===== src/rtl/led_pkg.sv =====
// Shared types and defaults for the LED matrix note display.
package led_pkg;

    localparam int unsigned DEFAULT_ROWS = 10;
    localparam int unsigned DEFAULT_COLS = 8;

    typedef enum logic [1:0] {
        StIdle,
        StBlank,
        StShow
    } scan_state_e;

    typedef logic [DEFAULT_ROWS-1:0][DEFAULT_COLS-1:0] plane_t;

endpackage


===== src/rtl/note_frame_buffer.sv =====
// Scrolling red/blue frame buffer with single-cycle clear and a row read port.
module note_frame_buffer
    import led_pkg::*;
#(
    parameter int unsigned ROWS   = DEFAULT_ROWS,
    parameter int unsigned COLS   = DEFAULT_COLS,
    parameter int unsigned ADDR_W = $clog2(ROWS)
) (
    input  logic              clk,
    input  logic              rst,
    input  logic              step,
    input  logic              clear,
    input  logic [ROWS-1:0]   ins_r,
    input  logic [ROWS-1:0]   ins_b,
    input  logic [ADDR_W-1:0] rd_addr,
    output logic [COLS-1:0]   rd_r,
    output logic [COLS-1:0]   rd_b
);

    logic [ROWS-1:0][COLS-1:0] red_q, red_d;
    logic [ROWS-1:0][COLS-1:0] blue_q, blue_d;

    // Clear wins over scroll; a scroll drops column 0 and inserts at column COLS-1.
    always_comb begin
        red_d  = red_q;
        blue_d = blue_q;
        if (clear) begin
            red_d  = '0;
            blue_d = '0;
        end else if (step) begin
            for (int r = 0; r < int'(ROWS); r++) begin
                red_d[r]  = {ins_r[r], red_q[r][COLS-1:1]};
                blue_d[r] = {ins_b[r], blue_q[r][COLS-1:1]};
            end
        end
    end

    // Buffer state, cleared by reset.
    always_ff @(posedge clk or negedge rst) begin
        if (!rst) begin
            red_q  <= '0;
            blue_q <= '0;
        end else begin
            red_q  <= red_d;
            blue_q <= blue_d;
        end
    end

    // Row read mux feeding the scan snapshot.
    always_comb begin
        rd_r = red_q[rd_addr];
        rd_b = blue_q[rd_addr];
    end

endmodule


===== src/rtl/led_matrix_scan.sv =====
// Row-multiplexed LED matrix driver for the scrolling note display.
module led_matrix_scan
    import led_pkg::*;
#(
    parameter int unsigned ROWS     = DEFAULT_ROWS,
    parameter int unsigned COLS     = DEFAULT_COLS,
    parameter int unsigned SCAN_DIV = 1000
) (
    input  logic            clk,
    input  logic            rst,
    input  logic [ROWS-1:0] note_R,
    input  logic [ROWS-1:0] note_B,
    input  logic [3:0]      offset,
    input  logic            finish,
    output logic [ROWS-1:0] row_n,
    output logic [COLS-1:0] col_R,
    output logic [COLS-1:0] col_B,
    output logic            frame_tick
);

    localparam int unsigned ROW_W = $clog2(ROWS);
    localparam int unsigned DIV_W = $clog2(SCAN_DIV);
    localparam logic [ROW_W-1:0] RowLast = ROW_W'(ROWS - 1);
    localparam logic [DIV_W-1:0] DivLast = DIV_W'(SCAN_DIV - 1);

    scan_state_e      state_q, state_d;
    logic [3:0]       offset_q;
    logic [ROW_W-1:0] row_idx_q, row_idx_d;
    logic [DIV_W-1:0] div_cnt_q, div_cnt_d;
    logic [ROWS-1:0]  row_n_q, row_n_d;
    logic [COLS-1:0]  col_r_q, col_r_d;
    logic [COLS-1:0]  col_b_q, col_b_d;
    logic             tick_q, tick_d;

    logic            step;
    logic [ROWS-1:0] ins_r, ins_b;
    logic [COLS-1:0] rd_r, rd_b;

    // Any change of the loader pixel counter is one scroll step; offset 0 starts a note column.
    always_comb begin
        step  = (offset != offset_q);
        ins_r = (offset == 4'd0) ? note_R : '0;
        ins_b = (offset == 4'd0) ? note_B : '0;
    end

    note_frame_buffer #(
        .ROWS   (ROWS),
        .COLS   (COLS),
        .ADDR_W (ROW_W)
    ) u_buf (
        .clk     (clk),
        .rst     (rst),
        .step    (step),
        .clear   (finish),
        .ins_r   (ins_r),
        .ins_b   (ins_b),
        .rd_addr (row_idx_q),
        .rd_r    (rd_r),
        .rd_b    (rd_b)
    );

    // Scan FSM; outputs are computed for the next state so they line up with state_q.
    always_comb begin
        state_d   = state_q;
        row_idx_d = row_idx_q;
        div_cnt_d = div_cnt_q;
        row_n_d   = row_n_q;
        col_r_d   = col_r_q;
        col_b_d   = col_b_q;
        tick_d    = 1'b0;
        unique case (state_q)
            StIdle: begin
                state_d = StBlank;
                row_n_d = '1;
                col_r_d = '0;
                col_b_d = '0;
            end
            StBlank: begin
                // Snapshot taken here; later scrolls are not seen until the row's next visit.
                state_d   = StShow;
                div_cnt_d = '0;
                row_n_d   = ~(ROWS'(1) << row_idx_q);
                col_r_d   = rd_r;
                col_b_d   = rd_b;
            end
            StShow: begin
                if (div_cnt_q == DivLast) begin
                    state_d   = StBlank;
                    div_cnt_d = '0;
                    row_idx_d = (row_idx_q == RowLast) ? '0 : row_idx_q + ROW_W'(1);
                    row_n_d   = '1;
                    col_r_d   = '0;
                    col_b_d   = '0;
                    tick_d    = (row_idx_q == RowLast);
                end else begin
                    div_cnt_d = div_cnt_q + DIV_W'(1);
                end
            end
            default: state_d = StIdle;
        endcase
    end

    // Scan state and registered outputs.
    always_ff @(posedge clk or negedge rst) begin
        if (!rst) begin
            state_q   <= StIdle;
            offset_q  <= 4'd0;
            row_idx_q <= '0;
            div_cnt_q <= '0;
            row_n_q   <= '1;
            col_r_q   <= '0;
            col_b_q   <= '0;
            tick_q    <= 1'b0;
        end else begin
            state_q   <= state_d;
            offset_q  <= offset;
            row_idx_q <= row_idx_d;
            div_cnt_q <= div_cnt_d;
            row_n_q   <= row_n_d;
            col_r_q   <= col_r_d;
            col_b_q   <= col_b_d;
            tick_q    <= tick_d;
        end
    end

    assign row_n      = row_n_q;
    assign col_R      = col_r_q;
    assign col_B      = col_b_q;
    assign frame_tick = tick_q;

endmodule


===== config.mk =====
export PLATFORM = ihp-sg13g2
export DESIGN_NAME = led_matrix_scan
export DESIGN_NICKNAME = d
export VERILOG_FILES = /design/src/rtl/led_pkg.sv /design/src/rtl/note_frame_buffer.sv /design/src/rtl/led_matrix_scan.sv
export SDC_FILE = /design/constraint.sdc
export NUM_CORES = 1
export LEC_CHECK = 0
export ABC_CLOCK_PERIOD_IN_PS = 1600
export BUFFER_PORTS_ARGS = -buffer_cell sg13g2_buf_2
export CORE_MARGIN = 22
export CORE_UTILIZATION = 62
export CTS_BUF_LIST = sg13g2_buf_4 sg13g2_buf_8
export DETAILED_ROUTE_END_ITERATION = 7
export GPL_TIMING_DRIVEN = 0
export PLACE_DENSITY = 0.89
export SLEW_MARGIN = 40
export SYNTH_ARGS = -nofsm -noshare
export SYNTH_HDL_FRONTEND = slang
export SYNTH_SLANG_ARGS = --single-unit

===== constraint.sdc =====
create_clock -name clk -period 1.6 [get_ports clk]
set_input_delay 0.08 -clock clk [delete_from_list [all_inputs] [get_ports clk]]
set_output_delay 0.08 -clock clk [all_outputs]
set_load 0.1 [all_outputs]

# Word level (Yosys, flattened, before mapping)
# Index checks and enable logic that the tools add are counted.
# Widths: inputs -> output; s select.
# totals
reg_bits	207
out_inout_bits	27
# classes
addsub	2
magnitude_cmp	1
eq_ne	6
shifts	1
mux	22
n_bitwise	1
reduce_logical	7
# op_table
operator	count
$mux 80	4
$bmux 8 s4	2
$pmux 8 s3	2
$mux 10	4
$pmux 10 s3	1
$mux 8	3
$pmux 10 s2	1
$add 10x1->10 const B	1
$eq 10x10->1 const B	1
$not 10->10	1
$shl 1x4->10 const A	1
$pmux 2 s3	1
$lt 4x5->1 const B	1
$add 4x1->4 const B	1
$eq 4x4->1 const B	1
$logic_not 4->1	1
$mux 4	1
$ne 4x4->1	1
$reduce_and 2->1	2
$reduce_bool 2->1	2
$reduce_bool 3->1	1
$eq 2x1->1 const B	1
$eq 2x2->1 const B	1
$logic_not 2->1	1
other kinds (3)	4

# Depth between registers and ports, before layout
# Gate-level depths: netlist (run 1).
# logic_depth
depth_word	4
depth_mapped	8
mapped_depth_nobuf	5

# By module
# Synthesis (run 1) repeated with hierarchy kept, for this count alone.
# hier_totals
hier_cells	1122
area_unflattened_um2	19272.4
# modules_own_cells
mod	instances	cells_per_inst	area_each_um2
note_frame_buffer	1	859	14997.8
led_matrix_scan	1	263	4274.6

# Worst setup path before layout (run 1)
# Ideal clock, no wire load.
# synth_timing
path_kind	reg2reg
start	register row_idx_q[0]
end	register col_b_q[4], in the netlist col_B[4]
arrival_time_ns	1.057
slack_ns	0.417
stages_incl_launch_ff	6
period_less_slack_ns	1.183
cell_sequence	dfrbpq_1 > buf_2 > buf_1 > mux4_1 > a22oi_1 > o21ai_1
# synth_between
elab_chain_cells	3
# synth_lines
element	line	source
from (decl)	led_matrix_scan.sv:28	logic [ROW_W-1:0] row_idx_q, row_idx_d;
from (signal assigned)	led_matrix_scan.sv:117	row_idx_q <= row_idx_d;
$bmux 8 s4	note_frame_buffer.sv:52	rd_b = blue_q[rd_addr];
$mux 8 (implied by the code)	note_frame_buffer.sv:52	
$pmux 8 s3	led_matrix_scan.sv:71	unique case (state_q)
to (signal assigned)	led_matrix_scan.sv:121	col_b_q <= col_b_d;
to (decl)	led_matrix_scan.sv:32	logic [COLS-1:0] col_b_q, col_b_d;
# No other way between the ends. The select of a mux whose other input is x is not followed.
# A chain may end at the register's enable or synchronous reset.

# Final worst setup path (run 1)
# layout_timing
start	register row_idx_q[3]
end	register col_r_q[4], in the netlist col_R[4]
# layout_between
elab_chain_cells	3
# layout_lines
element	line	source
$bmux 8 s4	note_frame_buffer.sv:51	rd_r = red_q[rd_addr];
$mux 8 (implied by the code)	note_frame_buffer.sv:51	
$pmux 8 s3	led_matrix_scan.sv:71	
to (signal assigned)	led_matrix_scan.sv:120	col_r_q <= col_r_d;
to (decl)	led_matrix_scan.sv:31	logic [COLS-1:0] col_r_q, col_r_d;
# No other way between the ends. The select of a mux whose other input is x is not followed.

==> results of run 1 <==
-- synth_stat cells (all sizes together), types with 7 or more instances --
cell type and instances:
dfrbpq 207, nand2 198, o21ai 185, nand2b 144, buf 83, a22oi 29, mux2 29, mux4 29
inv 22, nor2 16, nand3 13, a21oi 10, nor2b 8, xor2 7
-- cells by family after synthesis --
| logic type | Yosys count | share of synthesized area, % |
|---|---|---|
| buffers and inverters | 105 | 4.51 |
| xor gates and xnor gates | 12 | 0.959 |
| AOI/OAI and AO/OA | 230 | 11.9 |
| and+or+nand+nor | 395 | 17.8 |
| DFF | 207 | 55.8 |
| muxes | 58 | 8.98 |
-- tightest hold or removal path: cells and delay by family --
family                 cells  cell delay, ns
buffers and inverters      1            0.06
and+or+nand+nor            1            0.07
AOI/OAI and AO/OA          1            0.06
-- power groups by stage --
stage,Sequential (mW),Combinational [mW],Clock (mW)
6_report,7.00,0.353,2.80
5_1_grt,6.99,0.374,2.94
4_1_cts,7.00,0.343,2.76
3_5_place_dp,7.07,0.307,0
3_3_place_gp,7.11,0.251,0
2_1_floorplan,7.07,0.131,0
-- cell usage in the layout, fill, tap and decap left out, drive strengths merged --
cell type | netlist | final
o21ai | 185 | 185
a22oi | 29 | 29
and2 | 1 | 1
nor4 | 4 | 4
nor2b | 8 | 8
or4 | 1 | 1
and4 | 1 | 1
dlygate4sd3 | 0 | 23
xor2 | 7 | 7
mux4 | 29 | 29
and3 | 1 | 1
nand3 | 13 | 13
nand2b | 144 | 144
nand2 | 198 | 198
xnor2 | 5 | 5
nand4 | 3 | 3
a221oi | 3 | 3
dfrbpq | 207 | 207
nor3 | 5 | 5
nor2 | 16 | 16
inv | 22 | 23
buf | 83 | 278
a21o | 3 | 3
a21oi | 10 | 10
mux2 | 29 | 29
-- state kept, by name (all words and copies together) (netlist names) --
name and count:
col_R 8, frame_tick 1, offset_q 4, row_idx_q 4
div_cnt_q 10, u_buf.red_q 80, row_n 10, u_buf.blue_q 80
col_B 8, state_q 2
-- routing by layer --
layer   share of wire (%)  vias to the layer above
Metal5               0.32                        -
Metal4                7.5                       12
Metal3                 43                      425
Metal2                 49                     4005
Metal1                  -                     4068
-- cell type report --
class	count	area (µm²)	share of cell area (%)
Clock buffer	33	778	3.76
Clock inverter	1	5.44	0.0263
Sequential cell	207	10100	49.0
Buffer	82	709	3.43
Inverter	22	122	0.587
Multi-Input combinational cell	695	7220	34.9
Timing Repair Buffer	186	1730	8.35
-- worst min path at each step --
stage / startpoint / to / slack (ns) / depth (start not counted)
final: note_B[9] / u_buf.blue_q[79] / 0.03 / 3
after global routing: note_B[9] / u_buf.blue_q[79] / 0.01 / 3
after CTS: note_B[9] / u_buf.blue_q[79] / 0.02 / 3
after detailed placement: offset[1] / offset_q[1] / 0.19 / 1
after global placement: offset[0] / offset_q[0] / 0.19 / 1
after floorplan: offset[0] / offset_q[0] / 0.11 / 0
-- what timing repair did --
action	4_1_cts	5_1_grt
gates resized for setup	16	23
hold buffers	23	0
endpoints found under the hold margin	23	0
gates cloned	0	0
setup endpoints to repair	39	126
pin swaps	1	0
setup buffers	1	0
==> results.cfg, run 1 <==
[worst_setup_path]
end_kind = flop
reg2reg_depth = 7
crit_family = buffers and inverters
worstPathCellList = buf_1 > nand2b_1 > nor2_1 > buf_1 > buf_1 > a22oi_1 > o21ai_1
start_kind = flop
r2r_setup_slack_ns = 0.05
cp.required_ns = 1.73
worst_r2r_endpoint = col_R[4]
r2r_start = row_idx_q[3]
crit_top_cell = buf_1
crit_cells = 7
worst_path_max_delay_cell = nor2_1
path_buf_inv = 3
critical_path.startpoint = row_idx_q[3]
crit_path_end = col_R[4]
crit_fanout = 8
crit_type = flop to flop
cp_slowest_stage_delay_ns = 0.26
arrival_ns = 1.68

[drt]
drc_errors = 0
routed-wl-metal4_um = 3030
viasPerCell = 6.94
wl_metal2_um = 19900
wl_per_cell_um = 33.0
via_count = 8510
ant_nets = 0
drt_iter0_markers = 640
drt-pass1-iter-count = 5
dr_wl_metal3_um = 17400
wl_um = 40400

[placement]
place_congestion = 0.507
place.port_buffers = 52
place_inst = 1169
placed_area_um2 = 19400
pre_cts_ws_ns = -0.422
dp_hpwl_um = 30200

[timing]
skew_ns = 0.00868
final.period_utilization_pct = 96.7
hold_viol_final = 0
slew_headroom_pct = 83.1
max_freq_mhz = 646
hold_slack_ns = 0.0336
drv_fanout = 0
setup_viol = 0
final.min_clock_period_ns = 1.55
worst_pin_slew_ns = 0.424
fin_ws_ns = 0.0529
drv_slew = 0
fin_setup_tns_ns = 0

[power]
max-vdd-ir-drop_mv = 8.12
swShare_pct = 14.6
p_int_mw = 8.66
switchingPower_mw = 1.48
p_leak_nw = 664
pwr-share-seq_pct = 69.0
power_mw = 10.1
p_clk_share_pct = 27.6
p_per_area_nw_per_um2 = 490
combinationalPowerShare_pct = 3.5

[clocking]
cts_tree = built
cts-buffers-inserted = 31
cts_sinks = 207
path_clk_slew_ns = 0.03
clockRootBuffer = buf_8
cts.path.max_buffers = 3
cts_max_level = 2
clock_latency_ns = 0.27

[die]
tapCellCount = 0
chipWidth_um = 215
initial_core_util_pct = 62.5
fp.dieH_um = 215
core-area_um2 = 29100
row_count = 45
io_pins = 54
die_area_um2 = 46300

[finish]
drive_gt1_share_pct = 12.2
finalNonFillerCells = 1226
final_area_um2 = 20700
diodes = 0
layout.nets = 1252
nFillCells = 1213
area_growth_pct = 13.9
utilization_pct = 71.2

[synth]
syn_nets = 1034
syn_area_per_cell_um2 = 18.0
ys_types = 30
seq_area_frac_synth_pct = 55.8
synth_top_area_share_pct = 55.8
synth_cells = 1007
yosys-top-cells-area = dfrbpq_1 56%, o21ai_1 9.2%, nand2_1 7.9%
yosysWarnings = 1
yosys.area.top_type = dfrbpq_1
ys_seq_elements = 207
ys.flop_type = dfrbpq_1
syn_area_um2 = 18200

[global_routing]
use_metal3_pct = 17.4
grt_pass1_vias = 8255
grt_start_max_net_pins = 9
antenna_found_initial = 0
grt_use_total_pct = 11.5
gr-usage-metal2_pct = 29.0
use_metal4_pct = 1.01
grt.overflow.total = 0
top_usage_layer = Metal2
grt_pass1_wl_um = 61100

[run]
drv_cap = 0

[hold_path]
min_path_type = input port to flop

[status]
outcome = complete, no violations
Note: power is estimated with default switching activity, not from simulation.
==> inputs of run 2 (changes only) <==
Settings changed: CORE_MARGIN 22 to 20.
==> run 2 against run 1 <==
Combinational power is essentially flat. Count of clock-buffer cells in the layout unchanged. Utilization is 1.7 points higher. Via count up 0.39%. Clock skew is 0.0015 ns higher. Critical endpoint is now col_B[0].
==> results.cfg, run 2 (synthesis results as in run 1) <==
[finish]
drive_gt1_share_pct = 12.3
final_area_um2 = 20700
layout.nets = 1252
area_growth_pct = 14.0
finalNonFillerCells = 1226
largest_registers = u_buf.blue_q: 80 flops, u_buf.red_q: 80 flops
utilization_pct = 72.9
final_common_cell = dfrbpq_1
diodes = 0
final_cell_mix = 206 x dfrbpq_1, 198 x nand2_1, 185 x o21ai_1

[placement]
place_inst = 1169
placed_area_um2 = 19400
pre_cts_ws_ns = -0.508
place.port_buffers = 52
place_congestion = 0.512
dp_hpwl_um = 29900

[clocking]
clockRootBuffer = buf_8
cts_tree = built
path_clk_slew_ns = 0.04
clock_latency_ns = 0.28
cts_max_level = 2
cts-buffers-inserted = 31
cts_sinks = 207
cts.path.max_buffers = 3

[timing]
max_freq_mhz = 655
skew_ns = 0.0102
drv_slew = 0
final.min_clock_period_ns = 1.53
hold_viol_final = 0
slew_headroom_pct = 87.1
fin_ws_ns = 0.0743
rsz0062_at_grt = false
drv_fanout = 0
hold_slack_ns = 0.0346
final.period_utilization_pct = 95.4
worst_pin_slew_ns = 0.323
fin_setup_tns_ns = 0
setup_viol = 0

[global_routing]
grt_pass1_vias = 8407
grt.overflow.total = 0
grt_pass1_wl_um = 61300
antenna_found_initial = 0
grt_use_total_pct = 11.9
grt_start_max_net_pins = 9

[drt]
wl_um = 40400
drt_iter0_markers = 659
via_count = 8543
wl_per_cell_um = 33.0
viasPerCell = 6.97
drt-pass1-iter-count = 5
ant_nets = 0
drc_errors = 0

[worst_setup_path]
start_kind = flop
crit_top_cell = buf_2
end_kind = flop
arrival_ns = 1.68
worstPathCellList = buf_2 > buf_2 > buf_4 > buf_2 > buf_4 > mux4_1 > a22oi_1 > o21ai_1
cp_slowest_stage_delay_ns = 0.20
crit_fanout = 8
worst_path_max_delay_cell = mux4_1
crit_type = flop to flop
cp.required_ns = 1.75

[power]
max-vdd-ir-drop_mv = 4.12
p_per_area_nw_per_um2 = 490
power_mw = 10.2
p_leak_nw = 629

[die]
fp.dieH_um = 211
chipWidth_um = 211
io_pins = 54
die_area_um2 = 44600
row_count = 44
tapCellCount = 0
core-area_um2 = 28400
initial_core_util_pct = 63.9

[status]
outcome = complete, no violations

[run]
drv_cap = 0

[hold_path]
min_path_type = input port to flop
## run 2: cell types whose count changed in the layout (fill, tap and decap cells not counted)
| cell | change |
|---|---|
| nor2_1 | -1 |
| nor2_2 | +1 |
| buf_8 | +1 |
| nor2b_2 | -1 |
| nor2b_1 | +1 |
| buf_1 | -1 |
## run 2: path summary, 6_finish.rpt
check                                       from               end  slack (ns)  cells past startpoint
worst max-delay path                row_idx_q[0]          col_B[0]        0.07                      8
max in group asynchronous                    rst       offset_q[0]        0.54                      5
worst max register to register      row_idx_q[0]          col_B[0]        0.07                      8
min in group asynchronous                    rst   u_buf.red_q[30]        0.23                      2
worst min register to register  u_buf.blue_q[16]  u_buf.blue_q[16]        0.28                      2
worst min-delay path                   note_B[9]  u_buf.blue_q[79]        0.03                      3
## run 2: cell type report
cell class | instances | area (µm²)
Timing Repair Buffer | 186 | 1750
Sequential cell | 207 | 10100
Fill cell | 1143 | 7700
Buffer | 82 | 700
Clock inverter | 1 | 5.44
Multi-Input combinational cell | 695 | 7220
Clock buffer | 33 | 778
Inverter | 22 | 122
## run 2: power by group
| group | total (mW) | switching, mW | internal [mW] |
|---|---|---|---|
| logic | 0.350 | 0.195 | 0.156 |
| registers | 7.00 | 0.00862 | 6.99 |
| clock network | 2.81 | 1.28 | 1.52 |
## run 2: critical path: cells and delay by family, from the launching register on
kind            cells  cell delay [ns]
mux                 1             0.20
compound gates      2             0.19
flops               1             0.18
buf+inv             5             0.84
## run 2: repair_timing
action	in CTS	in global routing
hold buffers	23	0
pin swaps	1	1
endpoints found under the hold margin	23	0
setup buffers	1	0
gates resized for setup	17	25
endpoints found under the setup margin	32	146
## run 2: metal layers
metal   GRT usage, %  routed length, µm  up-vias
Metal1             -                  -     4062
Metal2          29.4              19500     4015
Metal3          18.1              17400      446
Metal4          1.02               3230       20
Metal5         0.366                358        -
==> inputs of run 3 (changes only) <==
Settings changed: ABC_CLOCK_PERIOD_IN_PS 1600 to 1450.
Clock period 1.6 ns to 1.45 ns, I/O delays scaled along.
==> run 3 against run 2 <==
Via count is 1.5% higher. Critical path type unchanged. Highest routed layer unchanged. Critical endpoint is now col_R[6]. Cell count is 0.49% higher. Power is 11% higher.
==> results.cfg, run 3 (synthesis results as in run 1) <==
[status]
outcome = complete, no violations

[power]
power_mw = 11.2
combinationalPowerShare_pct = 3.6
swShare_pct = 14.7
switchingPower_mw = 1.65
p_per_area_nw_per_um2 = 535
p_leak_nw = 630
p_clk_share_pct = 27.6
p_int_mw = 9.57
max-vdd-ir-drop_mv = 8.77
pwr-share-seq_pct = 68.8

[drt]
wl_per_cell_um = 33.3
drt-pass1-iter-count = 5
drt_iter0_markers = 663
ant_nets = 0
via_count = 8673
wl_um = 41100
drc_errors = 0
viasPerCell = 7.04

[finish]
final_area_um2 = 21000
largest_registers = u_buf.blue_q: 80 flops, u_buf.red_q: 80 flops
final_common_cell = dfrbpq_1
layout.nets = 1258
diodes = 0
finalNonFillerCells = 1232
final_cell_mix = 206 x dfrbpq_1, 198 x nand2_1, 185 x o21ai_1
area_growth_pct = 15.4
drive_gt1_share_pct = 14.4
utilization_pct = 73.8

[worst_setup_path]
cp_slowest_stage_delay_ns = 0.21
worst_path_max_delay_cell = mux4_1
start_kind = flop
path_buf_inv = 5
crit_family = buffers and inverters
worstPathCellList = buf_2 > buf_4 > buf_8 > buf_2 > buf_4 > mux4_1 > a22oi_1 > o21ai_1
arrival_ns = 1.60
crit_type = flop to flop
cp.required_ns = 1.61
end_kind = flop
crit_fanout = 8

[timing]
drv_fanout = 0
final.min_clock_period_ns = 1.45
setup_viol = 0
slew_headroom_pct = 88.3
final.period_utilization_pct = 99.8
drv_slew = 0
hold_viol_final = 0
skew_ns = 0.0112
worst_pin_slew_ns = 0.293
rsz0062_at_grt = true
max_freq_mhz = 691

[global_routing]
antenna_found_initial = 0
grt_use_total_pct = 12.0
grt_start_max_net_pins = 9
grt.overflow.total = 0
grt_pass1_wl_um = 61900
grt_pass1_vias = 8457

[die]
fp.dieH_um = 211
tapCellCount = 0
chipWidth_um = 211
core-area_um2 = 28400
row_count = 44
die_area_um2 = 44600
io_pins = 54
initial_core_util_pct = 63.9

[hold_path]
min_path_type = input port to asynchronous set/reset pin

[clocking]
cts.path.max_buffers = 3
cts_max_level = 2
clockRootBuffer = buf_8
path_clk_slew_ns = 0.04
cts-buffers-inserted = 31
clock_latency_ns = 0.28
cts_sinks = 207
cts_tree = built

[placement]
place.port_buffers = 52
place_congestion = 0.512
place_inst = 1169
dp_hpwl_um = 29900
placed_area_um2 = 19400

[run]
drv_cap = 0
run 3: path summary, 6_finish.rpt:
kind | startpoint | endpoint | slack [ns] | cells past startpoint
max in group asynchronous | rst | offset_q[0] | 0.39 | 5
setup / recovery | row_idx_q[0] | col_R[6] | 0.002 | 8
hold / removal | rst | u_buf.red_q[30] | 0.22 | 2
setup reg to reg | row_idx_q[0] | col_R[6] | 0.002 | 8
min in group clk | finish | u_buf.blue_q[48] | 0.22 | 4
hold reg to reg | u_buf.blue_q[16] | u_buf.blue_q[16] | 0.28 | 2
run 3: layout make-up:
type / count / area (µm²)
Timing Repair Buffer: 192 / 1970
Multi-Input combinational cell: 695 / 7220
Sequential cell: 207 / 10100
Clock buffer: 33 / 778
Buffer: 82 / 726
Inverter: 22 / 122
Fill cell: 1077 / 7460
Clock inverter: 1 / 5.44
run 3: power groups by stage:
| stage | clock network (mW) | registers (mW) | logic [mW] |
|---|---|---|---|
| floorplan | 0 | 7.80 | 0.145 |
| global placement | 0 | 7.84 | 0.274 |
| detailed placement | 0 | 7.80 | 0.335 |
| CTS | 3.05 | 7.72 | 0.379 |
| global route | 3.26 | 7.72 | 0.424 |
| finish | 3.10 | 7.72 | 0.399 |
run 3: stage by stage:
stage	hold slack [ns]	setup TNS (ns)	worst slack, ns
final	0.216	0	0.00238
after global routing	0.221	-0.0188	-0.00799
after CTS	0.210	0	0.00193
after detailed placement	0.186	-19.10	-0.658
after global placement	0.183	-260.79	-1.30
after floorplan	0.105	0	0.267
run 3: routing by layer:
layer	track usage, %	wire, µm	part of all wire, %	vias up
Metal4	1.42	3850	9.4	21
Metal3	18.4	17800	43	508
Metal2	29.5	19200	47	4070
Metal1	-	-	-	4074
Metal5	0.210	225	0.55	-
run 3: timing repair:
action | in CTS | in global routing
hold buffers | 24 | 0
gates resized for setup | 42 | 50
setup buffers | 1 | 5
endpoints found under the hold margin | 24 | 0
pin swaps | 2 | 2
setup endpoints to repair | 148 | 153
